$ cat config.mk
export PLATFORM = ihp-sg13g2
export DESIGN_NAME = instruction_fetch
export DESIGN_NICKNAME = d
export VERILOG_FILES = /design/src/rtl/instruction_fetch.sv
export SDC_FILE = /design/constraint.sdc
export NUM_CORES = 1
export LEC_CHECK = 0
export ABC_CLOCK_PERIOD_IN_PS = 4100
export BUFFER_PORTS_ARGS = -buffer_cell sg13g2_buf_2
export CORE_MARGIN = 35
export CORE_UTILIZATION = 50
export DETAILED_ROUTE_END_ITERATION = 7
export HOLD_SLACK_MARGIN = 0.02
export PLACE_DENSITY_LB_ADDON = 0.05
export SYNTH_ARGS = -nofsm -noshare
export SYNTH_HDL_FRONTEND = slang
export SYNTH_SLANG_ARGS = --single-unit
$ cat constraint.sdc
create_clock -name clk -period 4.1 [get_ports clk]
set_input_delay 0.205 -clock clk [delete_from_list [all_inputs] [get_ports clk]]
set_output_delay 0.205 -clock clk [all_outputs]
set_load 0.01 [all_outputs]
$ cat src/rtl/instruction_fetch.sv
// Instruction fetch unit: sequences one instruction at a time from a
// synchronous-read instruction memory (ISSUE -> WAIT -> HOLD), holds it for the
// datapath until advance, and traps illegal fetch addresses in a sticky FAULT.
module instruction_fetch #(
    parameter logic [31:0] RESET_PC  = 32'h0000_0000,
    parameter int unsigned MEM_WORDS = 256
) (
    input  logic        clk,
    input  logic        reset,
    output logic [31:0] imem_addr,
    input  logic [31:0] imem_instr,
    input  logic        advance,
    input  logic        redirect,
    input  logic [31:0] branch_target,
    output logic [31:0] pc,
    output logic [31:0] pc_plus4,
    output logic [31:0] instruction,
    output logic        instr_valid,
    output logic        fault
);

    localparam int unsigned XLEN        = 32;
    localparam logic [XLEN-1:0] MEM_LIM = XLEN'(MEM_WORDS);

    typedef enum logic [1:0] {
        ST_ISSUE = 2'd0,
        ST_WAIT  = 2'd1,
        ST_HOLD  = 2'd2,
        ST_FAULT = 2'd3
    } state_e;

    state_e          state_q, state_d;
    logic [XLEN-1:0] pc_q, pc_d;
    logic [XLEN-1:0] instr_q, instr_d;
    logic            valid_q, valid_d;
    logic            fault_q, fault_d;

    logic [XLEN:0]   seq_sum;
    logic [XLEN-1:0] next_pc;
    logic            next_ok;

    // A fetch address is legal when word aligned and inside the memory.
    function automatic logic addr_legal(input logic [XLEN-1:0] a);
        return (a[1:0] == 2'b00) && ({2'b00, a[XLEN-1:2]} < MEM_LIM);
    endfunction

    // Sequential successor with carry so a 32-bit wrap is seen as illegal.
    always_comb begin
        seq_sum = {1'b0, pc_q} + (XLEN+1)'(4);
        if (redirect) begin
            next_pc = branch_target;
            next_ok = addr_legal(branch_target);
        end else begin
            next_pc = seq_sum[XLEN-1:0];
            next_ok = !seq_sum[XLEN] && addr_legal(seq_sum[XLEN-1:0]);
        end
    end

    // Next-state and register updates for the fetch sequencer.
    always_comb begin
        state_d = state_q;
        pc_d    = pc_q;
        instr_d = instr_q;
        valid_d = valid_q;
        fault_d = fault_q;
        case (state_q)
            ST_ISSUE: begin
                // Only an illegal RESET_PC can reach ISSUE with a bad address.
                if (addr_legal(pc_q)) begin
                    state_d = ST_WAIT;
                end else begin
                    state_d = ST_FAULT;
                    fault_d = 1'b1;
                    valid_d = 1'b0;
                end
            end
            ST_WAIT: begin
                instr_d = imem_instr;
                valid_d = 1'b1;
                state_d = ST_HOLD;
            end
            ST_HOLD: begin
                if (advance) begin
                    if (next_ok) begin
                        pc_d    = next_pc;
                        valid_d = 1'b0;
                        state_d = ST_ISSUE;
                    end else begin
                        // pc and instruction kept to identify the faulting fetch.
                        valid_d = 1'b0;
                        fault_d = 1'b1;
                        state_d = ST_FAULT;
                    end
                end
            end
            ST_FAULT: begin
                state_d = ST_FAULT;
            end
            default: begin
                state_d = ST_ISSUE;
            end
        endcase
    end

    // State and datapath registers with synchronous reset.
    always_ff @(posedge clk) begin
        if (reset) begin
            state_q <= ST_ISSUE;
            pc_q    <= RESET_PC;
            instr_q <= '0;
            valid_q <= 1'b0;
            fault_q <= 1'b0;
        end else begin
            state_q <= state_d;
            pc_q    <= pc_d;
            instr_q <= instr_d;
            valid_q <= valid_d;
            fault_q <= fault_d;
        end
    end

    assign imem_addr   = {2'b00, pc_q[XLEN-1:2]};
    assign pc_plus4    = seq_sum[XLEN-1:0];
    assign pc          = pc_q;
    assign instruction = instr_q;
    assign instr_valid = valid_q;
    assign fault       = fault_q;

endmodule

==> results.py, run 1 <==
metrics = {
    "final_layout": {
        "most_frequent_cells_in_the_layout": "sg13g2_buf_2, sg13g2_nand2_1, sg13g2_dfrbpq_1, sg13g2_tiehi, sg13g2_a21oi_1",
        "fin_nets": 738,
        "number_of_filler_instances_in_the_final_layout": 632,
        "final_common_cell": "sg13g2_buf_2",
        "sequential_cell_area_mm2": 0.003331,
        "area_of_combinational_cells_with_multiple_inputs_mm2": 0.002743,
        "synthToLayoutAreaGrowth_pct": 37.71,
        "drive_gt1_share_pct": 31.47,
        "antenna_cells_inserted": 0,
    },
    "floorplan": {
        "design.core.area_mm2": 0.01252,
        "die_x_um": 184.4,
        "starting_density_of_the_core_pct": 52.29,
        "dieArea_mm2": 0.03402,
        "io_pins": 198,
        "std_cell_rows": 29,
        "floorplan.die.height_um": 184.4,
        "tapCellCount": 0,
    },
    "timing": {
        "worst_hold_check_slack_ns": 0.04335,
        "worst_pin_slew_ns": 0.5222,
        "timing.final.crit_share_pct": 53.62,
        "period_needed_ns": 2.198,
        "setup_total_negative_slack_ns": 0,
        "rsz_0062_raised_after_global_routing": "false",
        "worst_case_headroom_to_the_max_slew_limit_pct": 79.17,
        "report.final.slew_viol_count": 0,
        "finClkSkew_ns": 0.003689,
        "clock.fmax_ghz": 0.4549,
        "timing_hold_violations_final": 0,
        "setup-violations-final": 0,
        "max_fanout_violation_count": 1,
    },
    "synthesis": {
        "syn-mean-instance-area_um2": 15.67,
        "synth.yosys.seq_area_share_pct": 50.87,
        "fraction_of_post_synthesis_cell_area_in_the_top_cell_type_by_area_pct": 50.87,
        "summed_instance_area_of_the_synthesized_netlist_mm2": 0.006548,
        "ys_types": 31,
        "ys.warnings.count": 1,
        "ys_seq_elements": 68,
        "synth_top_area_cell": "sg13g2_dfrbpq_1",
        "yosys-top-cells-area": "sg13g2_dfrbpq_1, sg13g2_nand2_1, sg13g2_a21oi_1",
        "synth_top_flop_cell": "sg13g2_dfrbpq_1",
        "synthesis.instances": 418,
    },
    "clock_network": {
        "tritoncts": "built",
        "clk_root_buffer_cell": "sg13g2_buf_4",
        "cts-buffers-inserted": 17,
        "clkTransAtPathRegs_ns": 0.03,
        "clock_latency_ns": 0.33,
        "maximum_buffer_depth_of_the_clock_tree": 2,
        "cts_setup_buffers": 0,
        "cts_max_level": 4,
        "clock-sinks": 68,
    },
    "job": {
        "cap_viol_max_count": 0,
    },
    "routing": {
        "metal2Wirelength_mm": 10.30,
        "initialDrtViolationCount": 176,
        "drc": 0,
        "dr_wl_metal4_um": 265,
        "postRouteAntennaNets": 0,
        "via_per_inst": 5.034,
        "wl_mm": 19.37,
        "routed_wire_length_per_instance_um": 28.48,
        "detailedRoute.firstPassIterationCount": 4,
        "vias": 3423,
        "dr_wl_metal3_mm": 8.791,
    },
    "power": {
        "vdd.ir_drop.worst_mv": 4.696,
        "power.density_cell_area_mw_per_mm2": 179.2,
        "power.combinational.fraction_pct": 9.8,
        "leakage_nw": 267.7,
        "design_power_total_mw": 1.616,
        "p_seq_share_pct": 59.7,
        "power.share.switching_pct": 18.25,
        "cell_internal_power_mw": 1.321,
        "share_clk_of_total_power_pct": 30.5,
        "p_switching_uw": 294.9,
    },
    "global_route": {
        "grtUsageTotal_pct": 7.402,
        "grt.overflow.total": 0,
        "largest_net_degree_at_the_start_of_global_routing": 17,
        "first_global_vias": 3478,
        "antenna_found_initial": 0,
        "grt_pass1_wl_mm": 27.12,
    },
    "placed_design": {
        "place.port_buffers": 195,
        "dp.final_hpwl_mm": 16.37,
        "finalWeightedCongestion": 0.5974,
    },
    "outcome": {
        "failed_checks": "max-fanout violations",
        "status": "finished, violations left",
    },
    "setup_path": {
        "worst-endpoint-required_ns": 3.89,
        "timing.critical_path.from_type": "flip-flop",
        "worst-setup-path-type": "reg -> out",
        "critical_path.endpoint_type": "primary output",
        "cp_data_arrival_time_ns": 1.99,
        "worst-path-max-fanout": 7,
    },
    "min_path": {
        "timing.hold.worst.class": "in -> reg",
    },
}
[area by class of cell]
class,count,area share (%)
clock buffers,17,4.346
clock inverters,12,0.7243
inverters,6,0.3622
multi-input cells,289,30.42
flip-flops and latches,68,36.94
tie cells,70,5.634
repair buffers,218,21.57
[layer usage]
metal	up-vias	part of all wire (%)	global-route usage, %
Metal2	1509	53	18.03
Metal1	1861	-	-
Metal5	-	0.052	0
Metal4	2	1.4	0
Metal3	51	45	12.16
[sequential cells by signal, indices dropped and copies added, names as in the netlist]
name and count:
fault 1, instr_valid 1, state_q 2, instruction 32
pc 32
[power by group through the flow]
stage | logic [mW] | registers (mW) | clock network [mW]
floorplan | 0.0792 | 0.978 | 0
detailed placement | 0.159 | 0.974 | 0
finish | 0.158 | 0.964 | 0.493
global placement | 0.156 | 0.972 | 0
global route | 0.177 | 0.967 | 0.531
CTS | 0.160 | 0.964 | 0.505
[worst paths after layout]
path / start / endpoint / slack, ns / cells past startpoint
hold reg to reg: fault / fault / 0.29 / 2
setup reg to reg: pc[5] / pc[25] / 2.17 / 8
hold / removal: imem_instr[31] / instruction[31] / 0.04 / 3
setup / recovery: pc[5] / pc_plus4[31] / 1.90 / 7
[what timing repair did]
| action | 4_1_cts | 5_1_grt |
|---|---|---|
| hold endpoints to repair | 0 | 1 |
| gates resized for setup | 0 | 0 |
| hold buffers | 0 | 1 |
[stage by stage]
stage | setup slack, ns | util (%) | cell area [um^2] | std cells
6_report | 1.902 | 72.01 | 9018 | 680
5_1_grt | 1.700 | 72.01 | 9018 | 680
4_1_cts | 1.873 | 71.88 | 9001 | 679
3_5_place_dp | 2.159 | 68.23 | 8544 | 650
3_3_place_gp | 2.250 | 68.23 | 8544 | 650
2_1_floorplan | 2.593 | - | 7042 | 486
[cell usage after synthesis (9+ instances only)]
| cell | count |
|---|---|
| sg13g2_nand2_1 | 82 |
| sg13g2_dfrbpq_1 | 68 |
| sg13g2_buf_1 | 49 |
| sg13g2_a21oi_1 | 41 |
| sg13g2_and2_1 | 31 |
| sg13g2_xnor2_1 | 19 |
| sg13g2_nor2_1 | 16 |
| sg13g2_nand3_1 | 15 |
| sg13g2_o21ai_1 | 13 |
| sg13g2_nand2b_1 | 10 |
| sg13g2_xor2_1 | 10 |
| sg13g2_nand4_1 | 9 |
| sg13g2_nor4_1 | 9 |
[worst max-delay path, stage by stage, from the launching register on]
cell and delay (ns):
sg13g2_dfrbpq_1 0.25, sg13g2_nand4_1 0.38, sg13g2_nor2_2 0.16, sg13g2_nand3_1 0.18, sg13g2_nor3_1 0.30, sg13g2_nand4_1 0.19
sg13g2_xnor2_1 0.12, sg13g2_buf_2 0.09
[logic make-up (layout without fill, tap and decap cells)]
kind of cell	after synthesis	in the layout	synth area share [%]
AOI/OAI and AO/OA	61	61	8.726
xor gates and xnor gates	29	29	6.429
buffers and inverters	59	253	7.010
DFF	68	68	50.87
muxes	5	5	1.385
other	2	70	0.2217
and+or+nand+nor	194	194	25.35
Note: power is estimated with default switching activity, not from simulation.
==> run 2: changes to the inputs <==
--- a/config.mk
+++ b/config.mk
@@ -5,10 +5,10 @@
 export SDC_FILE = /design/constraint.sdc
 export NUM_CORES = 1
 export LEC_CHECK = 0
-export ABC_CLOCK_PERIOD_IN_PS = 4100
+export ABC_CLOCK_PERIOD_IN_PS = 1850
 export BUFFER_PORTS_ARGS = -buffer_cell sg13g2_buf_2
 export CORE_MARGIN = 35
-export CORE_UTILIZATION = 50
+export CORE_UTILIZATION = 43
 export DETAILED_ROUTE_END_ITERATION = 7
 export HOLD_SLACK_MARGIN = 0.02
 export PLACE_DENSITY_LB_ADDON = 0.05
==> constraint.sdc (replaced) <==
create_clock -name clk -period 1.85 [get_ports clk]
set_input_delay 0.0925 -clock clk [delete_from_list [all_inputs] [get_ports clk]]
set_output_delay 0.0925 -clock clk [all_outputs]
set_load 0.01 [all_outputs]
==> run 2 against run 1 <==
Net effect: the run still ends with max-fanout violations unresolved; critical path type unchanged; critical endpoint unchanged; power rose by 130%; via count up 6.3%; worst setup slack worse by 1.8 ns; design area up 7.5%; highest routed layer is now Metal4.
==> results.py, run 2 (synthesized netlist as in run 1, its figures left out) <==
metrics = {
    "final_layout": {
        "final_common_cell": "sg13g2_buf_2",
        "sequential_cell_area_mm2": 0.003339,
        "final_core_utilization_pct": 67.09,
        "synthToLayoutAreaGrowth_pct": 48.10,
        "drive_gt1_share_pct": 31.17,
        "area_of_combinational_cells_with_multiple_inputs_mm2": 0.002763,
        "number_of_filler_instances_in_the_final_layout": 763,
        "most_frequent_cells_in_the_layout": "sg13g2_buf_2, sg13g2_nand2_1, sg13g2_tiehi",
        "antenna_cells_inserted": 0,
        "fin_nets": 783,
    },
    "global_route": {
        "grtUsageTotal_pct": 7.239,
        "largest_net_degree_at_the_start_of_global_routing": 17,
        "antenna_found_initial": 0,
        "grt.overflow.total": 0,
        "grt_pass1_wl_mm": 28.97,
        "first_global_vias": 3669,
    },
    "timing": {
        "setup_total_negative_slack_ns": 0,
        "worst_hold_check_slack_ns": 0.04440,
        "worst_case_headroom_to_the_max_slew_limit_pct": 87.09,
        "setup-violations-final": 0,
        "worst_pin_slew_ns": 0.3238,
        "timing.final.crit_share_pct": 92.04,
        "timing_hold_violations_final": 0,
        "report.final.slew_viol_count": 0,
        "layout_setup_ws_ns": 0.1472,
        "finClkSkew_ns": 0.006049,
        "max_fanout_violation_count": 1,
        "period_needed_ns": 1.703,
        "clock.fmax_ghz": 0.5873,
    },
    "placed_design": {
        "dp.final_hpwl_mm": 16.72,
        "finalWeightedCongestion": 0.5832,
        "dp_worst_setup_slack_ns": 0.1860,
        "place.port_buffers": 195,
    },
    "routing": {
        "via_per_inst": 5.019,
        "postRouteAntennaNets": 0,
        "routed_wire_length_per_instance_um": 28.48,
        "vias": 3639,
        "detailedRoute.firstPassIterationCount": 4,
        "dr_wl_metal3_mm": 8.394,
        "dr_wl_metal4_um": 305,
        "drc": 0,
        "metal2Wirelength_mm": 11.95,
        "wl_mm": 20.65,
        "initialDrtViolationCount": 167,
    },
    "clock_network": {
        "cts_max_level": 4,
        "clock-sinks": 68,
        "maximum_buffer_depth_of_the_clock_tree": 2,
        "clk_root_buffer_cell": "sg13g2_buf_4",
        "cts-buffers-inserted": 17,
        "tritoncts": "built",
        "clock_latency_ns": 0.33,
        "clkTransAtPathRegs_ns": 0.03,
    },
    "power": {
        "power.density_cell_area_mw_per_mm2": 376.3,
        "leakage_nw": 357.2,
        "vdd.ir_drop.worst_mv": 6.611,
    },
    "floorplan": {
        "dieArea_mm2": 0.03741,
        "starting_density_of_the_core_pct": 45.30,
        "tapCellCount": 0,
        "floorplan.die.height_um": 193.4,
        "std_cell_rows": 31,
        "die_x_um": 193.4,
        "io_pins": 198,
        "design.core.area_mm2": 0.01446,
    },
    "setup_path": {
        "worst-path-max-fanout": 7,
        "critical_path.endpoint_type": "primary output",
        "cp_data_arrival_time_ns": 1.61,
        "worst-setup-path-type": "reg -> out",
        "timing.critical_path.from_type": "flip-flop",
        "reg2reg_slack_ns": 0.18,
        "worst-endpoint-required_ns": 1.76,
    },
    "job": {
        "cap_viol_max_count": 0,
    },
    "outcome": {
        "status": "finished, violations left",
        "failed_checks": "max-fanout violations",
    },
    "min_path": {
        "timing.hold.worst.class": "in -> reg",
    },
}
## run 2: changes by cell type in the layout (fill, tap and decap cells not counted), moves of 2 or more
cell / change
sg13g2_buf_4: +2
sg13g2_buf_1: +7
sg13g2_nor3_2: +2
sg13g2_dlygate4sd3_1: +34
sg13g2_nor3_1: -2
sg13g2_dfrbpq_2: +4
sg13g2_buf_2: +2
sg13g2_dfrbpq_1: -4
## run 2: path summary, 6_finish.rpt
path,startpoint,to,cells after the start
worst max-delay path,pc[5],pc_plus4[31],9
worst min-delay path,branch_target[5],pc[5],5
worst max register to register,pc[13],pc[2],7
worst min register to register,fault,fault,2
## run 2: through the flow
step,std cells,power [mW],cell area [um^2]
5_1_grt,725,3.783,9698
3_3_place_gp,657,2.509,8597
3_5_place_dp,657,2.516,8597
6_report,725,3.649,9698
2_1_floorplan,486,2.343,7042
4_1_cts,725,3.664,9678
## run 2: report_power, final
part / internal (mW) / total (mW) / switching [mW]
combinational: 0.194 / 0.408 / 0.214
clock: 0.671 / 1.10 / 0.432
sequential: 2.10 / 2.14 / 0.0353
total: 2.97 / 3.65 / 0.681
## run 2: layout make-up
class	count	area share, %
Sequential cell	68	34.42
Multi-Input combinational cell	289	28.49
Timing Repair Buffer	263	26.79
Tie cell	70	5.239
Clock buffer	17	4.041
Clock inverter	12	0.6735
Inverter	6	0.3368
## run 2: per-layer routing
metal,vias to the layer above,GRT usage [%],share of wire [%]
Metal2,1631,19.34,58
Metal1,1945,-,-
Metal5,-,0,0
Metal4,0,0,1.5
Metal3,63,10.55,41
## run 2: worst max-delay path, stage by stage (launching register included)
cell and delay [ns]:
sg13g2_dfrbpq_2 0.22, sg13g2_nand4_1 0.12, sg13g2_buf_2 0.13, sg13g2_nor2_2 0.09
sg13g2_nand3_1 0.09, sg13g2_buf_4 0.10, sg13g2_nor3_2 0.15, sg13g2_nand4_1 0.14
sg13g2_xnor2_1 0.12, sg13g2_buf_2 0.10
## run 2: what timing repair did
| item | in CTS | in global routing |
|---|---|---|
| resized for setup | 2 | 7 |
| endpoints found under the hold margin | 37 | 0 |
| hold buffers | 35 | 0 |
| endpoints found under the setup margin | 8 | 7 |
| gates cloned | 0 | 0 |
| pin swaps | 2 | 1 |
| setup buffers | 4 | 0 |
==> run 3: changes to the inputs <==
==> config.mk (replaced) <==
export PLATFORM = ihp-sg13g2
export DESIGN_NAME = instruction_fetch
export DESIGN_NICKNAME = d
export VERILOG_FILES = /design/src/rtl/instruction_fetch.sv
export SDC_FILE = /design/constraint.sdc
export NUM_CORES = 1
export LEC_CHECK = 0
export ABC_CLOCK_PERIOD_IN_PS = 1800
export BUFFER_PORTS_ARGS = -buffer_cell sg13g2_buf_2
export CORE_MARGIN = 35
export CORE_UTILIZATION = 48
export DETAILED_ROUTE_END_ITERATION = 7
export HOLD_SLACK_MARGIN = 0.02
export PLACE_DENSITY = 0.82
export SYNTH_ARGS = -nofsm -noshare
export SYNTH_HDL_FRONTEND = slang
export SYNTH_SLANG_ARGS = --single-unit
==> constraint.sdc (replaced) <==
create_clock -name clk -period 1.8 [get_ports clk]
set_input_delay 0.09 -clock clk [delete_from_list [all_inputs] [get_ports clk]]
set_output_delay 0.09 -clock clk [all_outputs]
set_load 0.01 [all_outputs]
==> run 3 against run 2 <==
Net effect: the flow still finishes with violations (max-fanout violations); sequential power is 3% higher; worst setup slack worse by 0.065 ns; wire length up 4.6%; clock skew decreased by 0.0026 ns; sequential share of layout area about the same; design area is 0.43% higher; sequential cell count is the same; via count rose by 3.7%; global-route usage grew 0.89 points; power rose by 2.8%; first-iteration DRC count up 16%; critical path type unchanged; critical endpoint unchanged; largest cell class unchanged; largest power group unchanged; highest routed layer unchanged.
==> results.py, run 3 (synthesized netlist as in run 1, its figures left out) <==
metrics = {
    "global_route": {
        "antenna_found_initial": 0,
        "grt.overflow.total": 0,
        "largest_net_degree_at_the_start_of_global_routing": 17,
        "grt_pass1_wl_mm": 30.39,
        "first_global_vias": 3832,
        "grtUsageTotal_pct": 8.126,
    },
    "floorplan": {
        "tapCellCount": 0,
        "starting_density_of_the_core_pct": 49.51,
        "dieArea_mm2": 0.03489,
        "die_x_um": 186.8,
        "io_pins": 198,
        "design.core.area_mm2": 0.01323,
        "floorplan.die.height_um": 186.8,
        "std_cell_rows": 30,
    },
    "setup_path": {
        "worst-path-max-fanout": 7,
        "worst-endpoint-required_ns": 1.71,
        "cp_data_arrival_time_ns": 1.63,
        "timing.critical_path.max_delay_family": "simple AND/OR/NAND/NOR gates",
        "slowest_delay_ns": 0.23,
        "crit_path_top_delay_cell": "sg13g2_dfrbpq_2",
        "critical_path.endpoint_type": "primary output",
        "buf_inv_stages_crit_path": 1,
        "crit_chain": "nand4_1, nor2_2, nand3_1, nor3_2, nand4_1, xnor2_1, buf_2",
        "cpMostUsedCell": "sg13g2_nand4_1",
        "timing.critical_path.from_type": "flip-flop",
        "worst-setup-path-type": "reg -> out",
    },
    "routing": {
        "postRouteAntennaNets": 0,
        "wl_mm": 21.59,
        "dr_wl_metal4_um": 342,
        "drc": 0,
        "initialDrtViolationCount": 194,
        "dr_wl_metal3_mm": 9.009,
        "metal2Wirelength_mm": 12.24,
        "via_per_inst": 5.174,
        "detailedRoute.firstPassIterationCount": 4,
        "vias": 3772,
        "routed_wire_length_per_instance_um": 29.62,
    },
    "timing": {
        "report.final.slew_viol_count": 0,
        "period_needed_ns": 1.718,
        "timing.final.crit_share_pct": 95.45,
        "worst_case_headroom_to_the_max_slew_limit_pct": 89.30,
        "worst_pin_slew_ns": 0.2682,
        "timing_hold_violations_final": 0,
        "max_fanout_violation_count": 1,
        "finClkSkew_ns": 0.003470,
        "rsz_0062_raised_after_global_routing": "true",
        "clock.fmax_ghz": 0.5821,
        "worst_hold_check_slack_ns": 0.03654,
        "layout_setup_ws_ns": 0.08194,
        "setup-violations-final": 0,
        "setup_total_negative_slack_ns": 0,
    },
    "placed_design": {
        "dp.final_hpwl_mm": 16.90,
        "finalWeightedCongestion": 0.5925,
        "place.port_buffers": 195,
        "dp_worst_setup_slack_ns": 0.1068,
        "placed_cells_incl_taps": 655,
    },
    "clock_network": {
        "clk_root_buffer_cell": "sg13g2_buf_4",
        "tritoncts": "built",
        "clock-sinks": 68,
        "clkTransAtPathRegs_ns": 0.03,
        "cts-buffers-inserted": 17,
        "clock_latency_ns": 0.33,
        "cts_max_level": 4,
        "maximum_buffer_depth_of_the_clock_tree": 2,
    },
    "power": {
        "design_power_total_mw": 3.750,
        "power.density_cell_area_mw_per_mm2": 385.0,
        "leakage_nw": 294.7,
        "vdd.ir_drop.worst_mv": 6.096,
    },
    "outcome": {
        "failed_checks": "max-fanout violations",
        "status": "finished, violations left",
    },
    "job": {
        "cap_viol_max_count": 0,
    },
    "final_layout": {
        "most_frequent_cells_in_the_layout": "sg13g2_buf_2, sg13g2_nand2_1, sg13g2_tiehi",
        "fin_nets": 787,
        "area_of_combinational_cells_with_multiple_inputs_mm2": 0.002778,
        "post_layout_nonfiller_instances": 729,
        "antenna_cells_inserted": 0,
        "final_common_cell": "sg13g2_buf_2",
        "drive_gt1_share_pct": 32.24,
        "sequential_cell_area_mm2": 0.003351,
        "number_of_filler_instances_in_the_final_layout": 580,
        "synthToLayoutAreaGrowth_pct": 48.74,
    },
    "min_path": {
        "timing.hold.worst.class": "in -> reg",
    },
}
## run 3: per-stage QoR
| stage | utilization, % | instance area, um^2 |
|---|---|---|
| 2_1_floorplan | - | 7042 |
| 3_3_place_gp | 64.87 | 8580 |
| 3_5_place_dp | 64.87 | 8580 |
| 4_1_cts | 72.88 | 9640 |
| 5_1_grt | 73.64 | 9740 |
| 6_report | 73.64 | 9740 |
## run 3: final cells by class
class / instances / share of cell area, %
Clock buffer: 17 / 4.024
Clock inverter: 12 / 0.6706
Inverter: 6 / 0.3353
Multi-Input combinational cell: 289 / 28.52
Sequential cell: 68 / 34.41
Tie cell: 70 / 5.216
Timing Repair Buffer: 267 / 26.83
## run 3: report_power, final
| part | internal (mW) | switching (mW) |
|---|---|---|
| combinational | 0.198 | 0.223 |
| sequential | 2.16 | 0.0385 |
| clock | 0.689 | 0.438 |
| total | 3.05 | 0.699 |
## run 3: path summary, 6_finish.rpt
path                  endpoint      from  depth (start not counted)  slack, ns
setup / recovery  pc_plus4[31]    pc[14]                          7       0.08
hold / removal           pc[2]  redirect                          3       0.04
setup reg to reg         pc[2]    pc[19]                          7       0.18
hold reg to reg          fault     fault                          2       0.29
## run 3: repair_timing
action                                  4_1_cts  5_1_grt
endpoints found under the setup margin       11       10
setup buffers                                 3        8
resized for setup                             3       15
gates cloned                                  0        0
hold buffers                                 34        0
pin swaps                                     3        7
endpoints found under the hold margin        35        0
## run 3: tightest hold or removal path, stage by stage
cell and delay, ns:
sg13g2_buf_2 0.09, sg13g2_a21oi_1 0.08, sg13g2_a221oi_1 0.07
## run 3: layer usage
metal	share of wire, %	global-route usage (%)
Metal2	57	21.44
Metal3	42	12.08
Metal4	1.6	0
Metal5	0	0
